$ cat src/rtl/edc_seq_pkg.sv
// Shared definitions for the frame sequencer: state encoding and default depth.
package edc_seq_pkg;

  localparam int NDATA_DEF = 128;

  typedef enum logic [1:0] {
    IDLE = 2'b00,
    RUN  = 2'b01,
    DONE = 2'b10
  } state_t;

endpackage

$ cat src/rtl/frame_sequencer_if.sv
// Request/response bundle between a frame requester and the frame sequencer.
interface frame_sequencer_if #(parameter int NDATA = edc_seq_pkg::NDATA_DEF);

  localparam int NDATA_LOG = $clog2(NDATA);

  logic                 start;
  logic [NDATA_LOG-1:0] len_m1;
  logic                 stall;
  logic                 abort;
  logic                 busy;
  logic                 addr_vld;
  logic [NDATA_LOG-1:0] addr;
  logic                 last;
  logic                 done;

  modport master (
    output start, len_m1, stall, abort,
    input  busy, addr_vld, addr, last, done
  );

  modport slave (
    input  start, len_m1, stall, abort,
    output busy, addr_vld, addr, last, done
  );

endinterface

$ cat src/rtl/seq_counter.sv
// Word address counter with synchronous clear and increment enable.
module seq_counter #(
  parameter int NDATA = edc_seq_pkg::NDATA_DEF
) (
  input  logic                     clk,
  input  logic                     rst,
  input  logic                     clr,
  input  logic                     inc,
  output logic [$clog2(NDATA)-1:0] dout
);

  always_ff @(posedge clk or negedge rst) begin
    if (!rst) begin
      dout <= '0;
    end else if (clr) begin
      dout <= '0;
    end else if (inc) begin
      dout <= dout + 1'b1;
    end
  end

endmodule

$ cat src/rtl/frame_sequencer.sv
// Issues one word address per unstalled cycle for a frame of len_m1+1 words.
//   state | meaning
//   IDLE  | waiting for start; length latched and counter cleared on accept
//   RUN   | addr_vld high, address advances unless stalled
//   DONE  | single-cycle completion pulse
module frame_sequencer
  import edc_seq_pkg::*;
#(
  parameter int NDATA = NDATA_DEF
) (
  input  logic               clk,
  input  logic               rst,
  frame_sequencer_if.slave   bus
);

  localparam int NDATA_LOG = $clog2(NDATA);

  state_t               state;
  state_t               state_nxt;
  logic [NDATA_LOG-1:0] len_q;
  logic [NDATA_LOG-1:0] addr;
  logic                 clr;
  logic                 inc;
  logic                 at_end;

  assign at_end = (addr == len_q);

  always_ff @(posedge clk or negedge rst) begin
    if (!rst) begin
      state <= IDLE;
    end else begin
      state <= state_nxt;
    end
  end

  always_ff @(posedge clk or negedge rst) begin
    if (!rst) begin
      len_q <= '0;
    end else if (clr) begin
      len_q <= bus.len_m1;
    end
  end

  always_comb begin
    state_nxt = IDLE;
    if (!bus.abort) begin
      case (state)
        IDLE:    state_nxt = bus.start ? RUN : IDLE;
        RUN:     state_nxt = (!bus.stall && at_end) ? DONE : RUN;
        DONE:    state_nxt = IDLE;
        default: state_nxt = IDLE;
      endcase
    end
  end

  // Outputs decode registered state only; clr/inc are internal strobes.
  always_comb begin
    clr          = (state == IDLE) && bus.start && !bus.abort;
    inc          = (state == RUN) && !bus.stall && !bus.abort && !at_end;
    bus.busy     = (state == RUN) || (state == DONE);
    bus.addr_vld = (state == RUN);
    bus.last     = (state == RUN) && at_end;
    bus.done     = (state == DONE);
    bus.addr     = addr;
  end

  seq_counter #(.NDATA(NDATA)) u_counter (
    .clk  (clk),
    .rst  (rst),
    .clr  (clr),
    .inc  (inc),
    .dout (addr)
  );

endmodule

$ cat src/flat_wrapper.sv
// flat-port wrapper written by rule: the top's interface ports become plain ports
module frame_sequencer_flat import edc_seq_pkg::*;
#(
  parameter int NDATA = NDATA_DEF
)
  (clk, rst, bus_start, bus_len_m1, bus_stall, bus_abort, bus_busy, bus_addr_vld, bus_addr, bus_last, bus_done);
  frame_sequencer_if #(.NDATA(NDATA)) bus_i ();
  input  logic clk;
  input  logic rst;
  input wire logic [$bits(bus_i.start)-1:0] bus_start;
  input wire logic [$bits(bus_i.len_m1)-1:0] bus_len_m1;
  input wire logic [$bits(bus_i.stall)-1:0] bus_stall;
  input wire logic [$bits(bus_i.abort)-1:0] bus_abort;
  output wire logic [$bits(bus_i.busy)-1:0] bus_busy;
  output wire logic [$bits(bus_i.addr_vld)-1:0] bus_addr_vld;
  output wire logic [$bits(bus_i.addr)-1:0] bus_addr;
  output wire logic [$bits(bus_i.last)-1:0] bus_last;
  output wire logic [$bits(bus_i.done)-1:0] bus_done;
  assign bus_i.start = bus_start;
  assign bus_i.len_m1 = bus_len_m1;
  assign bus_i.stall = bus_stall;
  assign bus_i.abort = bus_abort;
  assign bus_busy = bus_i.busy;
  assign bus_addr_vld = bus_i.addr_vld;
  assign bus_addr = bus_i.addr;
  assign bus_last = bus_i.last;
  assign bus_done = bus_i.done;
  frame_sequencer #(.NDATA(NDATA)) u_core (.clk(clk), .rst(rst), .bus(bus_i));
endmodule
$ cat config.mk
export PLATFORM = asap7
export DESIGN_NAME = frame_sequencer_flat
export DESIGN_NICKNAME = d
export VERILOG_FILES = /design/src/rtl/edc_seq_pkg.sv /design/src/rtl/frame_sequencer_if.sv /design/src/rtl/seq_counter.sv /design/src/rtl/frame_sequencer.sv /design/src/flat_wrapper.sv
export SDC_FILE = /design/constraint.sdc
export NUM_CORES = 1
export LEC_CHECK = 0
export BUFFER_PORTS_ARGS = -buffer_cell BUFx2_ASAP7_75t_R
export CAP_MARGIN = 10
export CELL_PAD_IN_SITES_DETAIL_PLACEMENT = 1
export CELL_PAD_IN_SITES_GLOBAL_PLACEMENT = 1
export CORE_MARGIN = 1
export CORE_UTILIZATION = 45
export CORNER = BC
export CTS_BUF_LIST = BUFx4_ASAP7_75t_R BUFx8_ASAP7_75t_R
export CTS_CLUSTER_DIAMETER = 20
export DETAILED_ROUTE_END_ITERATION = 8
export PLACE_DENSITY = 0.9
export SETUP_SLACK_MARGIN = 30.0
export SKIP_CTS_REPAIR_TIMING = 1
export SYNTH_ARGS = -nofsm -noshare
export SYNTH_HDL_FRONTEND = slang
export SYNTH_HIERARCHICAL = 1
export SYNTH_MINIMUM_KEEP_SIZE = 0
export SYNTH_SLANG_ARGS = --single-unit
$ cat constraint.sdc
# times in ps, capacitances in fF
create_clock -name clk -period 316 [get_ports clk]
set_input_delay 15.8 -clock clk [delete_from_list [all_inputs] [get_ports clk]]
set_output_delay 15.8 -clock clk [all_outputs]
set_load 1 [all_outputs]
# [Word level (Yosys, flattened, before mapping)]
# Index checks and enable logic that the tools add are counted.
[word_totals] ff_bits=16 input_bits=12 out_inout_bits=11 wordCells=26
[op_classes] addsub=1 n_eq_ne=3 mux=6 n_reduce_logical=13
[ops] op="$mux 7" n=2
[ops] op="$add 7x1->7 const B" n=1
[ops] op="$eq 7x7->1" n=1
[ops] op="$logic_and 1x1->1" n=7
[ops] op="$mux 2" n=2
[ops] op="$pmux 2 s2" n=1
[ops] op="$logic_not 1->1" n=3
[ops] op="$eq 2x1->1 const B" n=1
[ops] op="$eq 2x2->1 const B" n=1
[ops] op="$logic_not 2->1" n=1
[ops] op="$reduce_bool 2->1" n=1
[ops] op="$logic_or 1x1->1" n=1
[ops] op="$mux 1" n=1

# [Longest topological paths before layout]
# Gate-level depths: netlist of run 1.
[logic_depth] depth_word=6 ltp_mapped=9 ltp_nobuf=8

# [By module]
# The synthesis of run 1 kept the hierarchy.
[modules_own_cells] mod="frame_sequencer" instances=1 cells_each=51 area_per_inst_um2=7.946 seq_area_each_um2=3.412
[modules_own_cells] mod="seq_counter" instances=1 cells_each=42 area_per_inst_um2=5.978 seq_area_each_um2=2.654

# [Worst setup path before layout of run 1]
# Ideal clock, no wire load.
[synth_path] path_type="reg-to-reg" startpoint="reg u_core.u_counter.dout[0]" endpoint="reg u_core.u_counter.dout[6]" arrival_time_ps=231.5 slack_ps=69.8 stages_incl_launch_ff=10 path_buffers=1 cell_sequence="DFFASRHQNx1 -> INVx1 -> XOR2x1 -> AND4x1 -> AND4x2 -> NOR3x1 -> BUFx2 -> INVx2 -> OR5x1 -> AND3x2"
[synth_via] elab_chain_len=4 word_cells_on_any_way=7
[synth_rtl] item="from (decl)" line="seq_counter.sv:9" text="output logic [$clog2(NDATA)-1:0] dout"
[synth_rtl] item="from (signal assigned)" line="seq_counter.sv:18" text="dout <= dout + 1'b1;"
[synth_rtl] item="$eq 7x7->1" line="frame_sequencer.sv:26" text="assign at_end = (addr == len_q);"
[synth_rtl] item="$logic_not 1->1" line="frame_sequencer.sv:59" text="inc = (state == RUN) && !bus.stall && !bus.abort && !at_end;"
[synth_rtl] item="$logic_and 1x1->1" line="frame_sequencer.sv:59"
[synth_rtl] item="net u_core.inc" line="frame_sequencer.sv:23" text="logic inc;"
[synth_rtl] item="$reduce_bool 2->1 (no line)"
# The timed path passes the listed nets, and every way through them passes these cells. The select of a mux whose other input is x is not followed.
# A chain may end at the register's enable or synchronous reset.

# [Worst setup path in the final report of run 1]
# Ends and elaborated chain as after synthesis.

==> results of run 1 <==
[sequential cells by signal (all words and copies together) (netlist names)]
register and flops:
u_core/u_counter/dout 7, u_core/state 2, u_core/len_q 7
[final timing paths]
path / to / slack (ps) / cells after the start / start
hold / removal: u_core/len_q[6]$_DFFE_PN0P_ / 4 / 3 / bus_len_m1[6]
max in group asynchronous: u_core/u_counter/dout[1]$_DFFE_PN0P_ / 299 / 3 / rst
setup reg to reg: u_core/u_counter/dout[6]$_DFFE_PN0P_ / 56 / 8 / u_core/u_counter/dout[0]$_DFFE_PN0P_
setup / recovery: u_core/u_counter/dout[6]$_DFFE_PN0P_ / 56 / 8 / u_core/u_counter/dout[0]$_DFFE_PN0P_
hold reg to reg: u_core/len_q[2]$_DFFE_PN0P_ / 53 / 2 / u_core/len_q[2]$_DFFE_PN0P_
min in group asynchronous: u_core/len_q[6]$_DFFE_PN0P_ / 5 / 3 / rst
[placed cells by master (no fill, tap or decap)]
cell / Yosys / final
OAI21x1: 1 / 1
INVx4: 1 / 1
AO21x2: 4 / 4
OR2x2: 1 / 1
INVx1: 12 / 12
NOR2x1: 6 / 6
AND3x2: 1 / 1
XNOR2x2: 1 / 1
NOR3x1: 3 / 3
AND2x2: 6 / 6
XOR2x1: 4 / 4
OR4x2: 1 / 1
XOR2x2: 3 / 3
BUFx4: 0 / 3
OR4x1: 1 / 1
BUFx2: 2 / 33
DFFASRHQNx1: 16 / 16
AO31x2: 1 / 1
OR3x1: 2 / 2
OA31x2: 1 / 1
OA21x2: 2 / 2
AOI22x1: 1 / 1
OR5x1: 1 / 1
INVx2: 2 / 2
NAND2x1: 4 / 4
AOI211x1: 1 / 1
OA211x2: 1 / 1
AO21x1: 4 / 4
AND4x1: 1 / 1
BUFx8: 0 / 1
AND3x1: 3 / 3
TIEHIx1: 2 / 16
AND4x2: 2 / 2
[layer usage]
layer | up-vias | share of wire (%)
M7 | - | 0
M6 | 0 | 0
M5 | 0 | 6.3
M4 | 21 | 7.0
M3 | 65 | 57
M2 | 527 | 29
M1 | 372 | -
[power by group]
part / total (mW) / switching (mW) / internal, mW
Combinational: 0.0638 / 0.0268 / 0.0370
Sequential: 0.0815 / 0.0128 / 0.0687
Clock: 0.0614 / 0.0245 / 0.0369
[cell families (layout without fill, tap and decap cells)]
family	count (synthesis)	after routing	synth area share (%)
and+or+nand+nor	32	32	22.8
buffers and inverters	19	52	9.21
AOI/OAI and AO/OA	16	16	14.1
DFF	16	16	43.6
xor gates and xnor gates	8	8	9.63
other	2	16	0.628
[critical path: cells and delay by family (launching register included)]
kind                   cells  cell delay [ps]
buffers and inverters      2               42
AND/OR/NAND/NOR            5              127
flip-flops                 1               58
XOR/XNOR                   1               18
[cell type report]
type                       instances  area share, %
tie                               16           3.88
tap                               40           6.47
sequential                        16           33.6
clock buffer                       4           2.67
timing repair buffer              33           13.3
inverter                          15           4.04
multi-input combinational         56           36.0
[stage by stage]
stage          setup WS (ps)  cell area, um2  util (%)  total power, mW  instances
2_1_floorplan           69.8            14.5         -            0.132        107
3_3_place_gp            64.7            16.8      56.3            0.141        165
3_5_place_dp            59.0            16.8      56.3            0.143        165
4_1_cts                 56.3            17.2      57.9            0.204        169
5_1_grt                 46.9            18.0      60.6            0.213        180
6_report                56.2            18.0      60.6            0.207        180
==> impl_metrics.yaml, run 1 <==
layout:
  antenna_cells: 0
  multiInputGateArea_um2: 6.49
  area.growth.synth_to_final_pct: 29.5
  fill_cells: 223
  final_nets: 153
  drive_gt1_share_pct: 45.7
  register_area_um2: 6.07
logic_synthesis:
  synth.most_common_cell: "DFFASRHQNx1"
  synth.top_cells.by_count: "DFFASRHQNx1 (16), INVx1 (12), AND2x2 (6), NOR2x1 (6)"
  yosys.area.top_type: "DFFASRHQNx1"
  synth_top_flop_cell: "DFFASRHQNx1"
  synthesis.area_um2: 13.9
  synth.distinct_cells: 33
  ys_async_sr_fraction_pct: 100
  synth_area_leaders: "DFFASRHQNx1 (44%), XOR2x1 (5.0%), AND2x2 (3.8%)"
  yosysSeqAreaShare_pct: 43.6
  syn_avg_cell_area_um2: 0.150
  synthCells: 93
  ys_ff_latch: 16
  synth_top_area_share_pct: 43.6
  yosysWarnings: 34
global_route:
  busiest_layer: "M3"
  grt_max_degree: 17
  grt_pass1_vias: 1002
  grt_pass1_wl_um: 473
  overflow: 0
  m2_usage_pct: 12.1
  track_usage_pct: 6.59
  grt_util_m3_pct: 15.0
  gr-usage-m4_pct: 1.07
clock_network:
  h-tree-depth: 1
  clock_sinks: 16
  cts_buffers: 3
  cts_tree: "built"
  cts_root_buffer: "BUFx4"
  cts.clk_slew.worst_paths_ps: 15
  insertion_delay_ps: 37
  clockBufferDepth: 2
run_status:
  status: "finished, final reports clean"
route:
  routed-wl-m3_um: 172
  drt_wl_total_um: 301
  first_pass_iters: 2
  antenna_left: 0
  vias: 985
  wirelength_m2_um: 88
  drc_errors: 0
  post_drt_wl_per_cell_um: 1.67
  vias_per_cell: 5.47
  wl_m4_um: 21
  dr.first_iter.drc_count: 20
timing:
  worst_pin_slew_ps: 60.2
  period_minus_slack_ps: 260
  skew_ps: 1.67
  slew_headroom_pct: 81.2
  maxSlewViolCount: 0
  hold_viol: 0
  fin_tns_setup_ps: 0
  fin_crit_sh_pct: 82.2
  fmax_ghz: 3.85
  whs_ps: 3.94
  setup_viol: 0
  rsz0062_at_grt: "false"
critical_path:
  path_cells: "INVx1 -> XOR2x1 -> AND4x1 -> AND4x2 -> NOR3x1 -> INVx2 -> OR5x1 -> AND3x2"
  worstSetupPathType: "reg -> reg"
  worstPathRequired_ps: 340
  path_max_fanout: 9
  cp-start-kind: "register"
  slowest_delay_ps: 58
  endpoint_kind: "register"
  cpMaxStageDelayCell: "DFFASRHQNx1"
  cp.arrival_ps: 284
die:
  rows: 20
  core_area_um2: 29.7
  die_area_um2: 57.2
  die_w_um: 7.56
  die_h_um: 7.56
  ios: 23
  start_util_pct: 46.8
power_and_ir_drop:
  p_per_area_nw_per_um2: 11500
  p_leak_nw: 8.88
  max-vdd-ir-drop_uv: 5130
placement:
  port_buffers: 22
  globalplace.congestion: 0.468
  hpwl_um: 209
run:
  cap_viol_max_count: 0
worst_hold_path:
  hold_path_class: "in -> reg"
Note: power is estimated with default switching activity, not from simulation.
==> run 2, diff against run 1 <==
clock period = 270 ps   (was 316 ps; I/O delays follow)
==> impl_metrics.yaml, run 2 (same netlist as run 1, synthesis figures left out) <==
run_status:
  status: "finished, final reports clean"
clock_network:
  insertion_delay_ps: 37
  h-tree-depth: 1
  cts_buffers: 3
  cts_root_buffer: "BUFx4"
  clock_sinks: 16
  cts_tree: "built"
  clockBufferDepth: 2
  cts.clk_slew.worst_paths_ps: 14
route:
  post_drt_wl_per_cell_um: 1.54
  drt_wl_total_um: 281
  vias: 968
  drc_errors: 0
  antenna_left: 0
  first_pass_iters: 3
  dr.first_iter.drc_count: 8
  vias_per_cell: 5.32
global_route:
  grt_pass1_vias: 1003
  grt_max_degree: 17
  overflow: 0
  grt_pass1_wl_um: 443
  track_usage_pct: 6.21
critical_path:
  worstReg2RegEnd: "u_core/u_counter/dout[0]$_DFFE_PN0P_"
  startpoint: "u_core/u_counter/dout[3]$_DFFE_PN0P_"
  endpoint_kind: "register"
  worstSetupPathType: "reg -> reg"
  endpoint: "u_core/u_counter/dout[0]$_DFFE_PN0P_"
  worstPathRequired_ps: 295
  path_max_fanout: 8
  reg2reg_from: "u_core/u_counter/dout[3]$_DFFE_PN0P_"
  cpMaxStageDelayCell: "DFFASRHQNx1"
  reg2reg_depth: 8
  path_cells: "INVx1 -> XOR2x1 -> AND4x1 -> AND4x2 -> NOR3x1 -> BUFx3 -> XNOR2x2 -> AND2x2"
  reg2reg_slack_ps: 37
  cp-start-kind: "register"
  cp.arrival_ps: 258
  slowest_delay_ps: 51
timing:
  fin_crit_sh_pct: 86.3
  maxSlewViolCount: 0
  hold_viol: 0
  worst_pin_slew_ps: 56.2
  period_minus_slack_ps: 233
  fin_tns_setup_ps: 0
  setup_slack_ps: 37.1
  fmax_ghz: 4.29
  slew_headroom_pct: 82.4
  whs_ps: 1.28
  skew_ps: 1.69
  rsz0062_at_grt: "false"
  setup_viol: 0
placement:
  globalplace.congestion: 0.460
  pre_cts_ws_ps: 34.8
  port_buffers: 22
  placed_cell_area_um2: 16.9
  hpwl_um: 219
layout:
  final_nets: 156
  drive_gt1_share_pct: 47.2
  top_regs: "u_core/len_q: 7 flops, u_core/u_counter/dout: 7 flops, u_core/state: 2 flops"
  layout_commonest_cell: "BUFx2"
  antenna_cells: 0
  area.growth.synth_to_final_pct: 30.3
  final_area_um2: 18.1
  fill_cells: 228
  layout_common_cells: "BUFx2 (33), DFFASRHQNx1 (16), TIEHIx1 (16)"
die:
  die_w_um: 7.56
  start_util_pct: 46.8
  ios: 23
  core_area_um2: 29.7
  die_h_um: 7.56
  die_area_um2: 57.2
  rows: 20
run:
  cap_viol_max_count: 0
power_and_ir_drop:
  max-vdd-ir-drop_uv: 6130
  power_mw: 0.228
  p_leak_nw: 9.03
  p_per_area_nw_per_um2: 12600
worst_hold_path:
  hold_path_class: "in -> reg"
==> run 2: changes by cell type in the layout (fill, tap and decap cells not counted), sizes merged <==
| cell | before | now |
|---|---|---|
| BUF | 37 | 39 |
==> run 2: metrics by stage <==
stage / util (%) / instances
2_1_floorplan: - / 107
3_3_place_gp: 56.7 / 166
3_5_place_dp: 56.7 / 166
4_1_cts: 57.7 / 169
5_1_grt: 61.0 / 182
6_report: 61.0 / 182
==> run 2: cell type report <==
type | count | area, um2 | area share [%]
Multi-Input combinational cell | 56 | 6.49 | 35.8
Sequential cell | 16 | 6.07 | 33.4
Timing Repair Buffer | 36 | 2.67 | 14.7
Tap cell | 40 | 1.17 | 6.43
Inverter | 15 | 0.744 | 4.10
Tie cell | 16 | 0.700 | 3.86
Clock buffer | 3 | 0.306 | 1.69
==> run 2: report_power, final <==
group / switching (mW) / internal (mW)
clock: 0.0267 / 0.0267
sequential: 0.0141 / 0.0805
combinational: 0.0322 / 0.0481
==> run 2: worst min-delay path by stage <==
stage	to	startpoint	slack [ps]	depth (start not counted)
floorplan	u_core/len_q[0]$_DFFE_PN0P_	rst	-3	0
global placement	u_core/len_q[6]$_DFFE_PN0P_	rst	19	1
detailed placement	u_core/len_q[5]$_DFFE_PN0P_	rst	20	1
CTS	u_core/len_q[6]$_DFFE_PN0P_	rst	-19	1
global route	u_core/len_q[2]$_DFFE_PN0P_	bus_len_m1[2]	0.8	3
finish	u_core/len_q[3]$_DFFE_PN0P_	bus_len_m1[3]	1	3
==> run 2: critical path: cells and delay by family (launching register included) <==
| family | cells | cell delay (ps) |
|---|---|---|
| xor+xnor | 2 | 40 |
| buf+inv | 2 | 43 |
| simple gates | 4 | 84 |
| flops | 1 | 51 |
==> run 2: layer usage <==
metal	wire length (um)	GRT usage [%]
M2	93	10.7
M3	155	13.8
M4	13	1.71
M5	19	4.08
M6	0	0
M7	0	0
==> run 3, diff against run 2 <==
PLACE_DENSITY = 0.87   (was 0.9)
==> impl_metrics.yaml, run 3 (same netlist as run 1, synthesis figures left out) <==
critical_path:
  worstSetupPathType: "reg -> reg"
  path_max_fanout: 8
  worstPathRequired_ps: 295
  reg2reg_slack_ps: 34
  cp.arrival_ps: 261
  endpoint_kind: "register"
  reg2reg_from: "u_core/u_counter/dout[3]$_DFFE_PN0P_"
  reg2reg_depth: 8
  worstReg2RegEnd: "u_core/u_counter/dout[0]$_DFFE_PN0P_"
  cp-start-kind: "register"
placement:
  placed_cell_area_um2: 16.9
  port_buffers: 22
  post-place-cells: 166
  globalplace.congestion: 0.473
  hpwl_um: 198
  pre_cts_ws_ps: 34.7
route:
  drc_errors: 0
  vias_per_cell: 5.54
  post_drt_wl_per_cell_um: 1.74
  wirelength_m2_um: 95
  vias: 1019
  drt_wl_total_um: 321
  routed-wl-m3_um: 191
  wl_m4_um: 18
  dr.first_iter.drc_count: 14
  first_pass_iters: 2
  antenna_left: 0
global_route:
  overflow: 0
  grt_pass1_vias: 937
  grt_pass1_wl_um: 404
  grt_max_degree: 17
  track_usage_pct: 5.54
layout:
  fin_util_pct: 61.8
  layout_common_cells: "BUFx2 (34), DFFASRHQNx1 (16), TIEHIx1 (16)"
  multiInputGateArea_um2: 6.49
  fill_cells: 233
  top_regs: "u_core/len_q: 7 flops, u_core/u_counter/dout: 7 flops, u_core/state: 2 flops"
  final_area_um2: 18.4
  antenna_cells: 0
  final_nets: 157
  drive_gt1_share_pct: 47.9
  register_area_um2: 6.07
  layout_commonest_cell: "BUFx2"
  area.growth.synth_to_final_pct: 32.0
  fin_cells: 184
die:
  die_w_um: 7.56
  core_area_um2: 29.7
  die_area_um2: 57.2
  ios: 23
  rows: 20
  start_util_pct: 46.8
  die_h_um: 7.56
power_and_ir_drop:
  p_sw_mw: 0.0791
  p_leak_nw: 9.23
  max-vdd-ir-drop_uv: 6210
  intPower_mw: 0.172
  p_per_area_nw_per_um2: 13700
  power_mw: 0.251
  seqPwrFrac_pct: 37.8
  p_sw_share_pct: 31.5
  clockPowerShare_pct: 29.2
  p_comb_share_pct: 33.0
worst_hold_path:
  hold_path_depth: 3
  holdPathEnd: "u_core/len_q[6]$_DFFE_PN0P_"
  min_from: "bus_len_m1[6]"
  hold_path_class: "in -> reg"
timing:
  period_minus_slack_ps: 236
  fin_crit_sh_pct: 87.4
  setup_viol: 0
  slew_headroom_pct: 81.5
  whs_ps: 1.36
  maxSlewViolCount: 0
  fin_tns_setup_ps: 0
  rsz0062_at_grt: "false"
  setup_slack_ps: 34.0
  hold_viol: 0
  skew_ps: 1.89
  worst_pin_slew_ps: 59.1
  fmax_ghz: 4.24
clock_network:
  cts_buffers: 3
  clockBufferDepth: 2
  clock_sinks: 16
  cts_root_buffer: "BUFx4"
  cts_tree: "built"
  h-tree-depth: 1
  insertion_delay_ps: 38
  cts.clk_slew.worst_paths_ps: 15
run:
  cap_viol_max_count: 0
run_status:
  status: "finished, final reports clean"
==> run 3: metal layers <==
metal	part of all wire, %	track usage (%)
M6	0	0
M2	30	10.1
M3	60	12.2
M4	5.6	1.92
M5	5.0	2.77
M7	0	0
==> run 3: worst max-delay path by stage <==
stage                                              start  cells past startpoint                                    to
finish              u_core/u_counter/dout[3]$_DFFE_PN0P_                      8  u_core/u_counter/dout[0]$_DFFE_PN0P_
global route        u_core/u_counter/dout[3]$_DFFE_PN0P_                      8  u_core/u_counter/dout[0]$_DFFE_PN0P_
CTS                 u_core/u_counter/dout[0]$_DFFE_PN0P_                      8  u_core/u_counter/dout[0]$_DFFE_PN0P_
detailed placement  u_core/u_counter/dout[0]$_DFFE_PN0P_                      8  u_core/u_counter/dout[0]$_DFFE_PN0P_
global placement    u_core/u_counter/dout[0]$_DFFE_PN0P_                      8  u_core/u_counter/dout[0]$_DFFE_PN0P_
floorplan           u_core/u_counter/dout[0]$_DFFE_PN0P_                      9  u_core/u_counter/dout[6]$_DFFE_PN0P_
==> run 3: area by class of cell <==
type	count	share of cell area [%]
flip-flops and latches	16	33.0
multi-input cells	56	35.3
clock buffers	4	2.62
inverters	15	4.04
repair buffers	37	14.9
well taps	40	6.34
tie cells	16	3.81
==> run 3: worst max-delay path: stages (launching register included) <==
cell and delay, ps:
DFFASRHQNx1 51, INVx1 21, XOR2x1 18, AND4x1 24, AND4x2 31, NOR3x1 18, BUFx3 23, XNOR2x2 22
AND2x2 14
==> run 3: power groups by stage <==
stage,logic (mW),clock network (mW),registers [mW]
2_1_floorplan,0.0592,0,0.0957
3_3_place_gp,0.0693,0,0.0969
3_5_place_dp,0.0703,0,0.0975
4_1_cts,0.0706,0.0722,0.0959
5_1_grt,0.0859,0.0757,0.0955
6_report,0.0828,0.0733,0.0949
